`src/rtl/v_issue_ctrl.sv`:
```
// v_issue_ctrl: single-issue sequencer for the vector coprocessor.
// Accepts one decoded instruction at a time, pulses the start of the
// selected functional unit, waits for that unit's done (with a timeout),
// then emits one-cycle writeback strobes for the CSR or register files.
// All outputs come straight from flops; no input reaches an output
// combinationally.

module v_issue_ctrl #(
    parameter int TIMEOUT_CYCLES = 255
) (
    input  logic       clk,
    input  logic       nrst,
    input  logic       instr_valid,
    output logic       instr_ready,
    input  logic [2:0] unit_sel,
    input  logic       is_vconfig,
    input  logic [4:0] vd_in,
    input  logic       v_wr_req,
    input  logic       x_wr_req,
    output logic [4:0] unit_start,
    input  logic [4:0] unit_done,
    output logic       csr_wr_en,
    output logic       reg_wr_en,
    output logic [4:0] vd_out,
    output logic       x_reg_wr_en,
    output logic       busy,
    output logic       timeout_err,
    input  logic       err_clr
);

    // Wait-cycle counter sized so TIMEOUT_CYCLES itself is representable.
    localparam int CNT_W = $clog2(TIMEOUT_CYCLES + 1);
    localparam logic [CNT_W-1:0] CNT_LAST = CNT_W'(TIMEOUT_CYCLES - 1);
    localparam logic [CNT_W-1:0] CNT_ZERO = {CNT_W{1'b0}};
    localparam logic [CNT_W-1:0] CNT_ONE  = {{(CNT_W-1){1'b0}}, 1'b1};

    typedef enum logic [2:0] {
        ST_IDLE  = 3'd0,
        ST_CFG   = 3'd1,
        ST_ISSUE = 3'd2,
        ST_WAIT  = 3'd3,
        ST_WB    = 3'd4
    } state_t;

    // True when the selector names a real functional unit (1..5).
    function automatic logic is_unit_f(input logic [2:0] sel);
        logic hit;
        case (sel)
            3'd1, 3'd2, 3'd3, 3'd4, 3'd5: hit = 1'b1;
            default:                      hit = 1'b0;
        endcase
        return hit;
    endfunction

    // One-hot start vector for a unit selector; NOP codes map to zero.
    function automatic logic [4:0] onehot_f(input logic [2:0] sel);
        logic [4:0] oh;
        case (sel)
            3'd1:    oh = 5'b00001;
            3'd2:    oh = 5'b00010;
            3'd3:    oh = 5'b00100;
            3'd4:    oh = 5'b01000;
            3'd5:    oh = 5'b10000;
            default: oh = 5'b00000;
        endcase
        return oh;
    endfunction

    // Picks only the done bit belonging to the selected unit.
    function automatic logic done_pick_f(input logic [2:0] sel, input logic [4:0] done);
        logic d;
        case (sel)
            3'd1:    d = done[0];
            3'd2:    d = done[1];
            3'd3:    d = done[2];
            3'd4:    d = done[3];
            3'd5:    d = done[4];
            default: d = 1'b0;
        endcase
        return d;
    endfunction

    state_t           state_r;
    state_t           state_nxt_s;
    logic [CNT_W-1:0] cnt_r;
    logic [CNT_W-1:0] cnt_nxt_s;
    logic             timeout_s;
    logic             accept_s;
    logic             done_sel_s;

    logic [2:0]       sel_r;
    logic             cfg_r;
    logic [4:0]       vd_r;
    logic             v_wr_r;
    logic             x_wr_r;

    logic             ready_r;
    logic             busy_r;
    logic [4:0]       start_r;
    logic             csr_wr_r;
    logic             reg_wr_r;
    logic             x_reg_wr_r;
    logic             err_r;

    assign accept_s = instr_valid & (state_r == ST_IDLE);
    // A vconfig never owns a unit, so it can never complete on a done bit.
    assign done_sel_s = ~cfg_r & done_pick_f(sel_r, unit_done);

    // Next-state and counter update for the issue sequence.
    always_comb begin
        state_nxt_s = state_r;
        cnt_nxt_s   = cnt_r;
        timeout_s   = 1'b0;
        case (state_r)
            ST_IDLE: begin
                if (instr_valid) begin
                    if (is_vconfig) begin
                        state_nxt_s = ST_CFG;
                    end else if (is_unit_f(unit_sel)) begin
                        state_nxt_s = ST_ISSUE;
                    end else begin
                        state_nxt_s = ST_IDLE;
                    end
                end else begin
                    state_nxt_s = ST_IDLE;
                end
            end
            ST_CFG: begin
                state_nxt_s = ST_IDLE;
            end
            ST_ISSUE: begin
                cnt_nxt_s   = CNT_ZERO;
                state_nxt_s = ST_WAIT;
            end
            ST_WAIT: begin
                // Done takes priority over the terminal count.
                if (done_sel_s) begin
                    state_nxt_s = ST_WB;
                end else if (cnt_r == CNT_LAST) begin
                    state_nxt_s = ST_IDLE;
                    timeout_s   = 1'b1;
                end else begin
                    cnt_nxt_s   = cnt_r + CNT_ONE;
                end
            end
            ST_WB: begin
                state_nxt_s = ST_IDLE;
            end
            default: begin
                state_nxt_s = ST_IDLE;
                cnt_nxt_s   = CNT_ZERO;
            end
        endcase
    end

    // State and wait counter registers.
    always_ff @(posedge clk) begin
        if (!nrst) begin
            state_r <= ST_IDLE;
            cnt_r   <= CNT_ZERO;
        end else begin
            state_r <= state_nxt_s;
            cnt_r   <= cnt_nxt_s;
        end
    end

    // Capture the instruction fields on accept; held until the next accept.
    always_ff @(posedge clk) begin
        if (!nrst) begin
            sel_r  <= 3'd0;
            cfg_r  <= 1'b0;
            vd_r   <= 5'd0;
            v_wr_r <= 1'b0;
            x_wr_r <= 1'b0;
        end else if (accept_s) begin
            sel_r  <= unit_sel;
            cfg_r  <= is_vconfig;
            vd_r   <= vd_in;
            v_wr_r <= v_wr_req;
            x_wr_r <= x_wr_req;
        end else begin
            sel_r  <= sel_r;
            cfg_r  <= cfg_r;
            vd_r   <= vd_r;
            v_wr_r <= v_wr_r;
            x_wr_r <= x_wr_r;
        end
    end

    // Output flops decoded from the state being entered, so each strobe
    // is high exactly while the controller sits in the matching state.
    always_ff @(posedge clk) begin
        if (!nrst) begin
            ready_r    <= 1'b1;
            busy_r     <= 1'b0;
            start_r    <= 5'b00000;
            csr_wr_r   <= 1'b0;
            reg_wr_r   <= 1'b0;
            x_reg_wr_r <= 1'b0;
        end else begin
            ready_r    <= (state_nxt_s == ST_IDLE);
            busy_r     <= (state_nxt_s != ST_IDLE);
            // ISSUE is only ever entered from IDLE, using the live selector.
            start_r    <= ((state_r == ST_IDLE) && (state_nxt_s == ST_ISSUE)) ?
                          onehot_f(unit_sel) : 5'b00000;
            csr_wr_r   <= (state_nxt_s == ST_CFG);
            reg_wr_r   <= (state_nxt_s == ST_WB) & v_wr_r;
            x_reg_wr_r <= (state_nxt_s == ST_WB) & x_wr_r;
        end
    end

    // Sticky timeout flag; a new timeout beats a simultaneous clear.
    always_ff @(posedge clk) begin
        if (!nrst) begin
            err_r <= 1'b0;
        end else if (timeout_s) begin
            err_r <= 1'b1;
        end else if (err_clr) begin
            err_r <= 1'b0;
        end else begin
            err_r <= err_r;
        end
    end

    assign instr_ready = ready_r;
    assign busy        = busy_r;
    assign unit_start  = start_r;
    assign csr_wr_en   = csr_wr_r;
    assign reg_wr_en   = reg_wr_r;
    assign x_reg_wr_en = x_reg_wr_r;
    assign vd_out      = vd_r;
    assign timeout_err = err_r;

endmodule

```
`config.mk`:
```
export PLATFORM = ihp-sg13g2
export DESIGN_NAME = v_issue_ctrl
export DESIGN_NICKNAME = d
export VERILOG_FILES = /design/src/rtl/v_issue_ctrl.sv
export SDC_FILE = /design/constraint.sdc
export NUM_CORES = 1
export LEC_CHECK = 0
export CAP_MARGIN = 20
export CELL_PAD_IN_SITES_DETAIL_PLACEMENT = 1
export CELL_PAD_IN_SITES_GLOBAL_PLACEMENT = 2
export CORE_MARGIN = 22
export CORE_UTILIZATION = 40
export DETAILED_ROUTE_END_ITERATION = 8
export DONT_BUFFER_PORTS = 1
export PLACE_DENSITY_LB_ADDON = 0.05
export SETUP_SLACK_MARGIN = 0.4
export SLEW_MARGIN = 15
export SYNTH_ARGS = -nofsm -noshare
export SYNTH_HDL_FRONTEND = slang
export SYNTH_SLANG_ARGS = --single-unit
```
`constraint.sdc`:
```
create_clock -name clk -period 1.5 [get_ports clk]
set_input_delay 0.15 -clock clk [delete_from_list [all_inputs] [get_ports clk]]
set_output_delay 0.15 -clock clk [all_outputs]
set_load 0.02 [all_outputs]
```
==> flow_summary.json, run 1 <==
{
  "status": "finished clean",
  "areaGrowthSynthToFinish_pct": 20.8,
  "grt_overflow_total": 0,
  "final_common_cell": "tiehi",
  "h-tree-depth": 3,
  "drive_above_1_share_pct": 13.4,
  "reg2reg_from": "sel_r[2]$_SDFFE_PN0P_",
  "cts_buffer_depth": 2,
  "gp_congestion": 0.515,
  "dp_cells": 199,
  "final_cell_mix": "tiehi (33), dfrbpq_1 (27), and2_1 (19)",
  "antenna_found_initial": 0,
  "clk_latency_ns": 0.23,
  "skew_ns": 0.00580,
  "critPathLaunch": "sel_r[2]$_SDFFE_PN0P_",
  "finalCriticalPeriod_ns": 1.10,
  "ant_nets": 0,
  "taps": 0,
  "fin_cells": 232,
  "n_fill_cell": 491,
  "critical_path_class": "reg2reg",
  "startpoint_type": "register",
  "critPathCaptureType": "register",
  "start_util_pct": 41.4,
  "mappedNetlistArea_um2": 2960,
  "finalHoldViolations": 0,
  "max_slew_margin_pct": 91.1,
  "p_seq_share_pct": 61.0,
  "grt_pass1_vias": 1338,
  "drt-initial-drc-count": 75,
  "comb_power_share_pct": 19.8,
  "die_y_um": 130,
  "synthCells": 168,
  "rsz0062_at_grt": "true",
  "die_w_um": 130,
  "synth.area.top_cells": "dfrbpq_1 (55%), mux2_1 (6.1%), and2_1 (5.8%)",
  "crit_end": "busy$_SDFF_PN0_",
  "power_density_nw_per_um2": 655,
  "wl_per_cell_um": 25.4,
  "yosys_most_used_dff": "dfrbpq_1",
  "clkPwrFrac_pct": 19.3,
  "drv_fanout": 0,
  "track_usage_pct": 4.95,
  "fmax_ghz": 0.912,
  "drc_errors": 0,
  "synth-seq-cells": 33,
  "via_per_inst": 5.56,
  "dp_hpwl_um": 4360,
  "cts_tree": "built",
  "synth-seq-area-share_pct": 54.6,
  "finalPower_mw": 2.34,
  "vias": 1289,
  "core-area_um2": 7150,
  "io_pins": 36,
  "cts.sinks": 33,
  "crit_path_max_fanout": 4,
  "cp.arrival_ns": 1.20,
  "cts_made_buffers": 9,
  "p_leak_nw": 218,
  "die-area_um2": 16900,
  "worst_slew_pin_slew_ns": 0.222,
  "grt_pass1_wl_um": 9160,
  "r2r-end": "busy$_SDFF_PN0_",
  "cts_root_buf": "buf_4",
  "seq_area_um2": 1630,
  "r2r_setup_slack_ns": 0.40,
  "firstDrtPassIters": 4,
  "yosys_warnings": 1,
  "multi_input_area_um2": 1260,
  "power.switching_mw": 0.518,
  "wl_um": 5900,
  "ir_drop_mv": 6.33,
  "period_share_pct": 73.1,
  "worstPathRequired_ns": 1.61,
  "nNetsFinal": 247,
  "portBuffers": 0,
  "swShare_pct": 22.1,
  "synth_area_leader_cell": "dfrbpq_1",
  "num_rows": 22,
  "synth.distinct_cells": 28,
  "reg2reg_depth": 6,
  "p_int_mw": 1.82,
  "synth_top_area_share_pct": 54.6,
  "grt_max_degree": 22,
  "clkSlewWorstSetupHoldPaths_ns": 0.04,
  "maxCapViolations": 0,
  "syn_area_per_cell_um2": 17.6,
  "min_path_type": "in2reg",
  "finalSetupViolations": 0,
  "antenna_cells": 0,
  "slew_viol_final": 0,
  "fin_setup_tns_ns": 0
}
[per-stage QoR]
| stage | hold slack [ns] | cell area, um2 | setup WS [ns] | utilization, % |
|---|---|---|---|---|
| 2_1_floorplan | 0.208 | 3200 | 0.426 | - |
| 3_3_place_gp | 0.216 | 3170 | 0.301 | 44.4 |
| 3_5_place_dp | 0.218 | 3170 | 0.273 | 44.4 |
| 4_1_cts | 0.0111 | 3520 | 0.392 | 49.3 |
| 5_1_grt | 0.00570 | 3580 | 0.309 | 50.1 |
| 6_report | 0.0110 | 3580 | 0.403 | 50.1 |
[cells in the mapped netlist (all sizes together), types with 2 or more instances]
master / instances
o21ai: 17
and2: 19
or4: 3
nand3: 8
dfrbpq: 33
nor2b: 6
mux2: 11
nand4: 7
nor2: 10
inv: 5
or2: 6
nor3: 6
nand2b: 6
buf: 8
or3: 2
nand2: 9
a21oi: 4
and3: 2
nor4: 2
[power by group through the flow]
stage	sequential (mW)	combinational [mW]	clock, mW
floorplan	1.42	0.316	0
global route	1.44	0.507	0.507
detailed placement	1.44	0.374	0
CTS	1.43	0.442	0.470
global placement	1.44	0.371	0
finish	1.43	0.463	0.451
[logic make-up after synthesis]
group	synth area share, %
other cells	0.245
flops	54.6
buf+inv	3.43
mux	6.80
compound gates	7.35
simple gates	27.6
[cell type report]
| type | instances | share of cell area, % |
|---|---|---|
| Timing Repair Buffer | 24 | 7.20 |
| Inverter | 5 | 0.761 |
| Tie cell | 33 | 6.69 |
| Sequential cell | 33 | 45.5 |
| Clock buffer | 9 | 3.65 |
| Multi-Input combinational cell | 121 | 35.1 |
| Clock inverter | 7 | 1.06 |
[metal layers]
| layer | vias up | GRT usage, % | routed length [um] |
|---|---|---|---|
| Metal1 | 699 | - | - |
| Metal2 | 580 | 14.7 | 3760 |
| Metal3 | 10 | 6.19 | 2090 |
| Metal4 | 0 | 0 | 43 |
| Metal5 | - | 0 | 0 |
[flip-flops by register name, summed over array words and instances, names as in the netlist]
signal	flops
state_r	3
vd_out	5
csr_wr_en	1
x_wr_r	1
v_wr_r	1
cnt_r	8
x_reg_wr_en	1
busy	1
instr_ready	1
sel_r	3
timeout_err	1
cfg_r	1
reg_wr_en	1
unit_start	5
[worst max-delay path, cell delays in order, from the launching register on]
cell and delay, ns:
dfrbpq_2 0.20, nor2_1 0.05, or3_1 0.14, a221oi_1 0.18, buf_1 0.12, o21ai_1 0.13
or3_1 0.15
[worst min path at each step]
stage / startpoint / endpoint / slack [ns] / cells past startpoint
final: nrst / v_wr_r$_SDFFE_PN0P_ / 0.01 / 1
after global routing: unit_sel[1] / unit_start[2]$_SDFF_PN0_ / 0.006 / 2
after CTS: nrst / v_wr_r$_SDFFE_PN0P_ / 0.01 / 1
after detailed placement: unit_sel[1] / unit_start[0]$_SDFF_PN0_ / 0.22 / 1
after global placement: unit_sel[1] / unit_start[0]$_SDFF_PN0_ / 0.22 / 1
after floorplan: unit_sel[1] / unit_start[0]$_SDFF_PN0_ / 0.21 / 1
[what timing repair did]
| action | CTS | global route |
|---|---|---|
| hold buffers | 4 | 0 |
| pin swaps | 7 | 20 |
| hold endpoints to repair | 3 | 0 |
| endpoints found under the setup margin | 23 | 26 |
| setup buffers | 7 | 6 |
| resized for setup | 14 | 5 |
Power figures use the tool's default switching activity.
==> run 2, diff against run 1 <==
- CORE_ASPECT_RATIO: default -> 2
- CORE_UTILIZATION: 40 -> 37
- clock period: 1.5 -> 0.9 ns (I/O delays scaled with it)
==> flow_summary.json, run 2 (synthesized netlist as in run 1, its figures left out) <==
{
  "wl_metal2_um": 4360,
  "clk_latency_ns": 0.23,
  "startpoint_type": "register",
  "die_y_um": 171,
  "dr_wl_metal4_um": 131,
  "finalPower_mw": 4.13,
  "cts_made_buffers": 9,
  "period_share_pct": 129,
  "finalHoldViolations": 4,
  "largest_register": "cnt_r",
  "slew_viol_final": 0,
  "ir_drop_mv": 7.41,
  "maxCapViolations": 0,
  "h-tree-depth": 3,
  "worst_slew_pin_slew_ns": 0.254,
  "drc_errors": 0,
  "portBuffers": 0,
  "largest_reg_flops": 8,
  "dp_hpwl_um": 4980,
  "wl_per_cell_um": 26.0,
  "grt_max_degree": 22,
  "nNetsFinal": 268,
  "crit_path_max_fanout": 4,
  "hold_ws_ns": -0.0804,
  "track_usage_pct": 5.30,
  "cp.arrival_ns": 1.27,
  "num_rows": 33,
  "vias": 1365,
  "min_path_type": "in2reg",
  "finalCriticalPeriod_ns": 1.16,
  "cts_root_buf": "buf_4",
  "drive_above_1_share_pct": 24.9,
  "wl_metal3_um": 2090,
  "fmax_ghz": 0.860,
  "cts.sinks": 33,
  "grt_pass1_wl_um": 9730,
  "skew_ns": 0.00522,
  "grt_overflow_total": 0,
  "antenna_found_initial": 0,
  "antenna_cells": 0,
  "max_slew_margin_pct": 89.9,
  "die_w_um": 107,
  "grt_pass1_vias": 1403,
  "worstPathRequired_ns": 1.00,
  "status": "finished, violations left",
  "drv_fanout": 1,
  "io_pins": 36,
  "wl_um": 6580,
  "drt-initial-drc-count": 77,
  "final_common_cell": "tiehi",
  "clkSlewWorstSetupHoldPaths_ns": 0.04,
  "p_leak_nw": 242,
  "power_density_nw_per_um2": 1070,
  "fin_ws_ns": -0.263,
  "gp_congestion": 0.510,
  "via_per_inst": 5.40,
  "n_fill_cell": 555,
  "cts_buffer_depth": 2,
  "taps": 0,
  "ant_nets": 0,
  "rsz0062_at_grt": "true",
  "start_util_pct": 37.8,
  "violations": "negative hold slack, max-fanout violations, negative setup slack",
  "finalSetupViolations": 16,
  "cts_tree": "built",
  "areaGrowthSynthToFinish_pct": 30.1,
  "final_cell_mix": "tiehi (33), buf_1 (26), dfrbpq_2 (21)",
  "die-area_um2": 18300,
  "critPathCaptureType": "register",
  "critical_path_class": "reg2reg",
  "firstDrtPassIters": 4,
  "core-area_um2": 7840
}
==> run 2: where the power goes <==
part | internal [mW] | switching, mW | total [mW]
clock | 0.389 | 0.379 | 0.768
combinational | 0.528 | 0.450 | 0.978
sequential | 2.25 | 0.126 | 2.38
total | 3.17 | 0.954 | 4.13
==> run 2: cell type report <==
class | count | area [um2] | share of cell area, %
Sequential cell | 33 | 1650 | 43.0
Tie cell | 33 | 240 | 6.22
Clock inverter | 7 | 38.1 | 0.989
Timing Repair Buffer | 45 | 448 | 11.6
Multi-Input combinational cell | 121 | 1310 | 34.1
Inverter | 5 | 29.0 | 0.754
Clock buffer | 9 | 131 | 3.39
==> run 2: worst max-delay path, cell delays in order (launching register included) <==
cell and delay, ns:
dfrbpq_2 0.21, a21oi_2 0.06, or3_1 0.13, a221oi_1 0.17, buf_2 0.14, o21ai_1 0.14
or3_1 0.18
==> run 2: through the flow <==
step                setup WS (ns)  instance area [um2]  TNS (ns)  std cells  util (%)
detailed placement         -0.259                 3410     -3.37        224      43.5
finish                     -0.263                 3850     -3.62        253      49.1
global placement           -0.221                 3410     -2.83        224      43.5
CTS                        -0.247                 3740     -3.23        245      47.6
floorplan                  -0.171                 3240     -1.75        200         -
global route               -0.351                 3850     -5.25        253      49.1
==> run 2: metal layers <==
layer	up-vias	share of wire (%)	global-route usage [%]
Metal2	598	66	16.1
Metal1	741	-	-
Metal4	0	2.0	0
Metal3	26	32	6.31
Metal5	-	0	0
==> run 2: repair_timing <==
| item | 4_1_cts | 5_1_grt |
|---|---|---|
| hold buffers | 3 | 1 |
| setup buffers | 2 | 7 |
| gates resized for setup | 29 | 9 |
| pin swaps | 11 | 11 |
| hold endpoints to repair | 18 | 18 |
| endpoints found under the setup margin | 49 | 49 |
==> run 2: path summary, 6_finish.rpt <==
path                               from                        to  slack, ns  cells after the start
hold / removal               is_vconfig  unit_start[3]$_SDFF_PN0_      -0.08                      1
setup reg to reg  sel_r[2]$_SDFFE_PN0P_           busy$_SDFF_PN0_      -0.26                      6
hold reg to reg     v_wr_r$_SDFFE_PN0P_      reg_wr_en$_SDFF_PN0_       0.28                      1
setup / recovery  sel_r[2]$_SDFFE_PN0P_           busy$_SDFF_PN0_      -0.26                      6
==> run 3, diff against run 2 <==
- CELL_PAD_IN_SITES_GLOBAL_PLACEMENT: 2 -> 1
- CORE_ASPECT_RATIO: 2 -> default
- CORE_UTILIZATION: 37 -> 44
- CTS_CLUSTER_DIAMETER: default -> 40
- SETUP_SLACK_MARGIN: 0.4 -> default
==> flow_summary.json, run 3 (synthesized netlist as in run 1, its figures left out) <==
{
  "wl_per_cell_um": 24.6,
  "cts_buffer_depth": 2,
  "slew_viol_final": 0,
  "num_rows": 21,
  "drive_above_1_share_pct": 21.2,
  "drv_fanout": 0,
  "utilization_pct": 60.6,
  "vias": 1410,
  "power_density_nw_per_um2": 1070,
  "io_pins": 36,
  "grt_max_degree": 13,
  "startpoint_type": "register",
  "portBuffers": 0,
  "max_slew_margin_pct": 93.3,
  "dp_hpwl_um": 4690,
  "crit_path_max_fanout": 5,
  "die_y_um": 126,
  "firstDrtPassIters": 4,
  "core-area_um2": 6480,
  "cts.sinks": 33,
  "drc_errors": 0,
  "gp_congestion": 0.524,
  "period_share_pct": 123,
  "largest_reg_flops": 8,
  "skew_ns": 0.00466,
  "cts_made_buffers": 9,
  "grt_pass1_vias": 1502,
  "h-tree-depth": 3,
  "grt_overflow_total": 0,
  "grt_pass1_wl_um": 9860,
  "largest_register": "cnt_r",
  "status": "finished, violations left",
  "die_w_um": 126,
  "maxCapViolations": 0,
  "clk_latency_ns": 0.22,
  "cts_tree": "built",
  "finalHoldViolations": 0,
  "nNetsFinal": 275,
  "cp.arrival_ns": 1.21,
  "worstPathRequired_ns": 1.01,
  "ir_drop_mv": 11.0,
  "finalPower_mw": 4.20,
  "finalSetupViolations": 30,
  "antenna_cells": 0,
  "final_cell_mix": "tiehi (33), buf_1 (30), dfrbpq_1 (25)",
  "fin_ws_ns": -0.206,
  "die-area_um2": 15900,
  "drt-initial-drc-count": 55,
  "rsz0062_at_grt": "true",
  "via_per_inst": 5.42,
  "antenna_found_initial": 0,
  "pre_cts_slack_ns": -0.279,
  "track_usage_pct": 5.73,
  "final_common_cell": "tiehi",
  "violations": "negative setup slack",
  "fin_cells": 260,
  "fin_setup_tns_ns": -3.49,
  "path_cells": "a21oi_2 -> or3_1 -> a221oi_1 -> buf_2 -> o21ai_1 -> buf_2 -> or3_1",
  "start_util_pct": 45.7,
  "dp_cells": 228,
  "cpMaxStageDelayCell": "dfrbpq_2",
  "areaGrowthSynthToFinish_pct": 32.5,
  "cpPeakStageDelay_ns": 0.22,
  "clkSlewWorstSetupHoldPaths_ns": 0.04,
  "worst_slew_pin_slew_ns": 0.168,
  "critical_path_class": "reg2reg",
  "critPathCaptureType": "register",
  "taps": 0,
  "ant_nets": 0,
  "cts_root_buf": "buf_4",
  "finalCriticalPeriod_ns": 1.11,
  "p_leak_nw": 154,
  "min_path_type": "in2reg",
  "wl_um": 6400,
  "fmax_ghz": 0.905
}
run 3: cell types whose count changed in the layout (fill, tap and decap cells not counted), sizes merged:
| cell | previous run | this run |
|---|---|---|
| dlygate4sd3 | 4 | 5 |
| buf | 50 | 56 |
run 3: power breakdown:
| part | total [mW] | internal, mW | switching (mW) |
|---|---|---|---|
| Clock | 0.760 | 0.389 | 0.370 |
| Combinational | 1.07 | 0.613 | 0.461 |
| Sequential | 2.37 | 2.24 | 0.127 |
run 3: worst paths after layout:
path | end | cells after the start | startpoint | slack [ns]
worst max-delay path | busy$_SDFF_PN0_ | 7 | sel_r[2]$_SDFFE_PN0P_ | -0.21
worst min-delay path | unit_start[4]$_SDFF_PN0_ | 3 | is_vconfig | 0.02
worst max register to register | busy$_SDFF_PN0_ | 7 | sel_r[2]$_SDFFE_PN0P_ | -0.21
worst min register to register | x_reg_wr_en$_SDFF_PN0_ | 1 | x_wr_r$_SDFFE_PN0P_ | 0.28
run 3: metrics by stage:
stage                     hold WS, ns  area (um2)
after global placement          0.154        3420
after floorplan                 0.148        3240
after global routing           0.0130        3920
after CTS                     0.00344        3830
final                          0.0212        3920
after detailed placement        0.151        3420
run 3: final cells by class:
| type | count | area, um2 |
|---|---|---|
| fill | 432 | 2550 |
| sequential | 33 | 1630 |
| multi-input combinational | 121 | 1310 |
| inverter | 5 | 30.8 |
| clock buffer | 9 | 131 |
| timing repair buffer | 52 | 541 |
| tie | 33 | 240 |
| clock inverter | 7 | 38.1 |
run 3: metal layers:
layer   global-route usage (%)  wire [um]
Metal5                       0          0
Metal4                  0.0894        123
Metal3                    7.57       2280
Metal2                    16.4       4000
run 3: critical path: cells and delay by family, from the launching register on:
family | cells | cell delay [ns]
AO/OA/AOI/OAI | 3 | 0.29
buffers and inverters | 2 | 0.24
flip-flops | 1 | 0.22
AND/OR/NAND/NOR | 2 | 0.25
run 3: repair_timing:
item                                    4_1_cts  5_1_grt
hold endpoints to repair                     18        0
gates resized for setup                      19       16
hold buffers                                  5        0
setup buffers                                 6        3
pin swaps                                    25       15
endpoints found under the setup margin       28       32
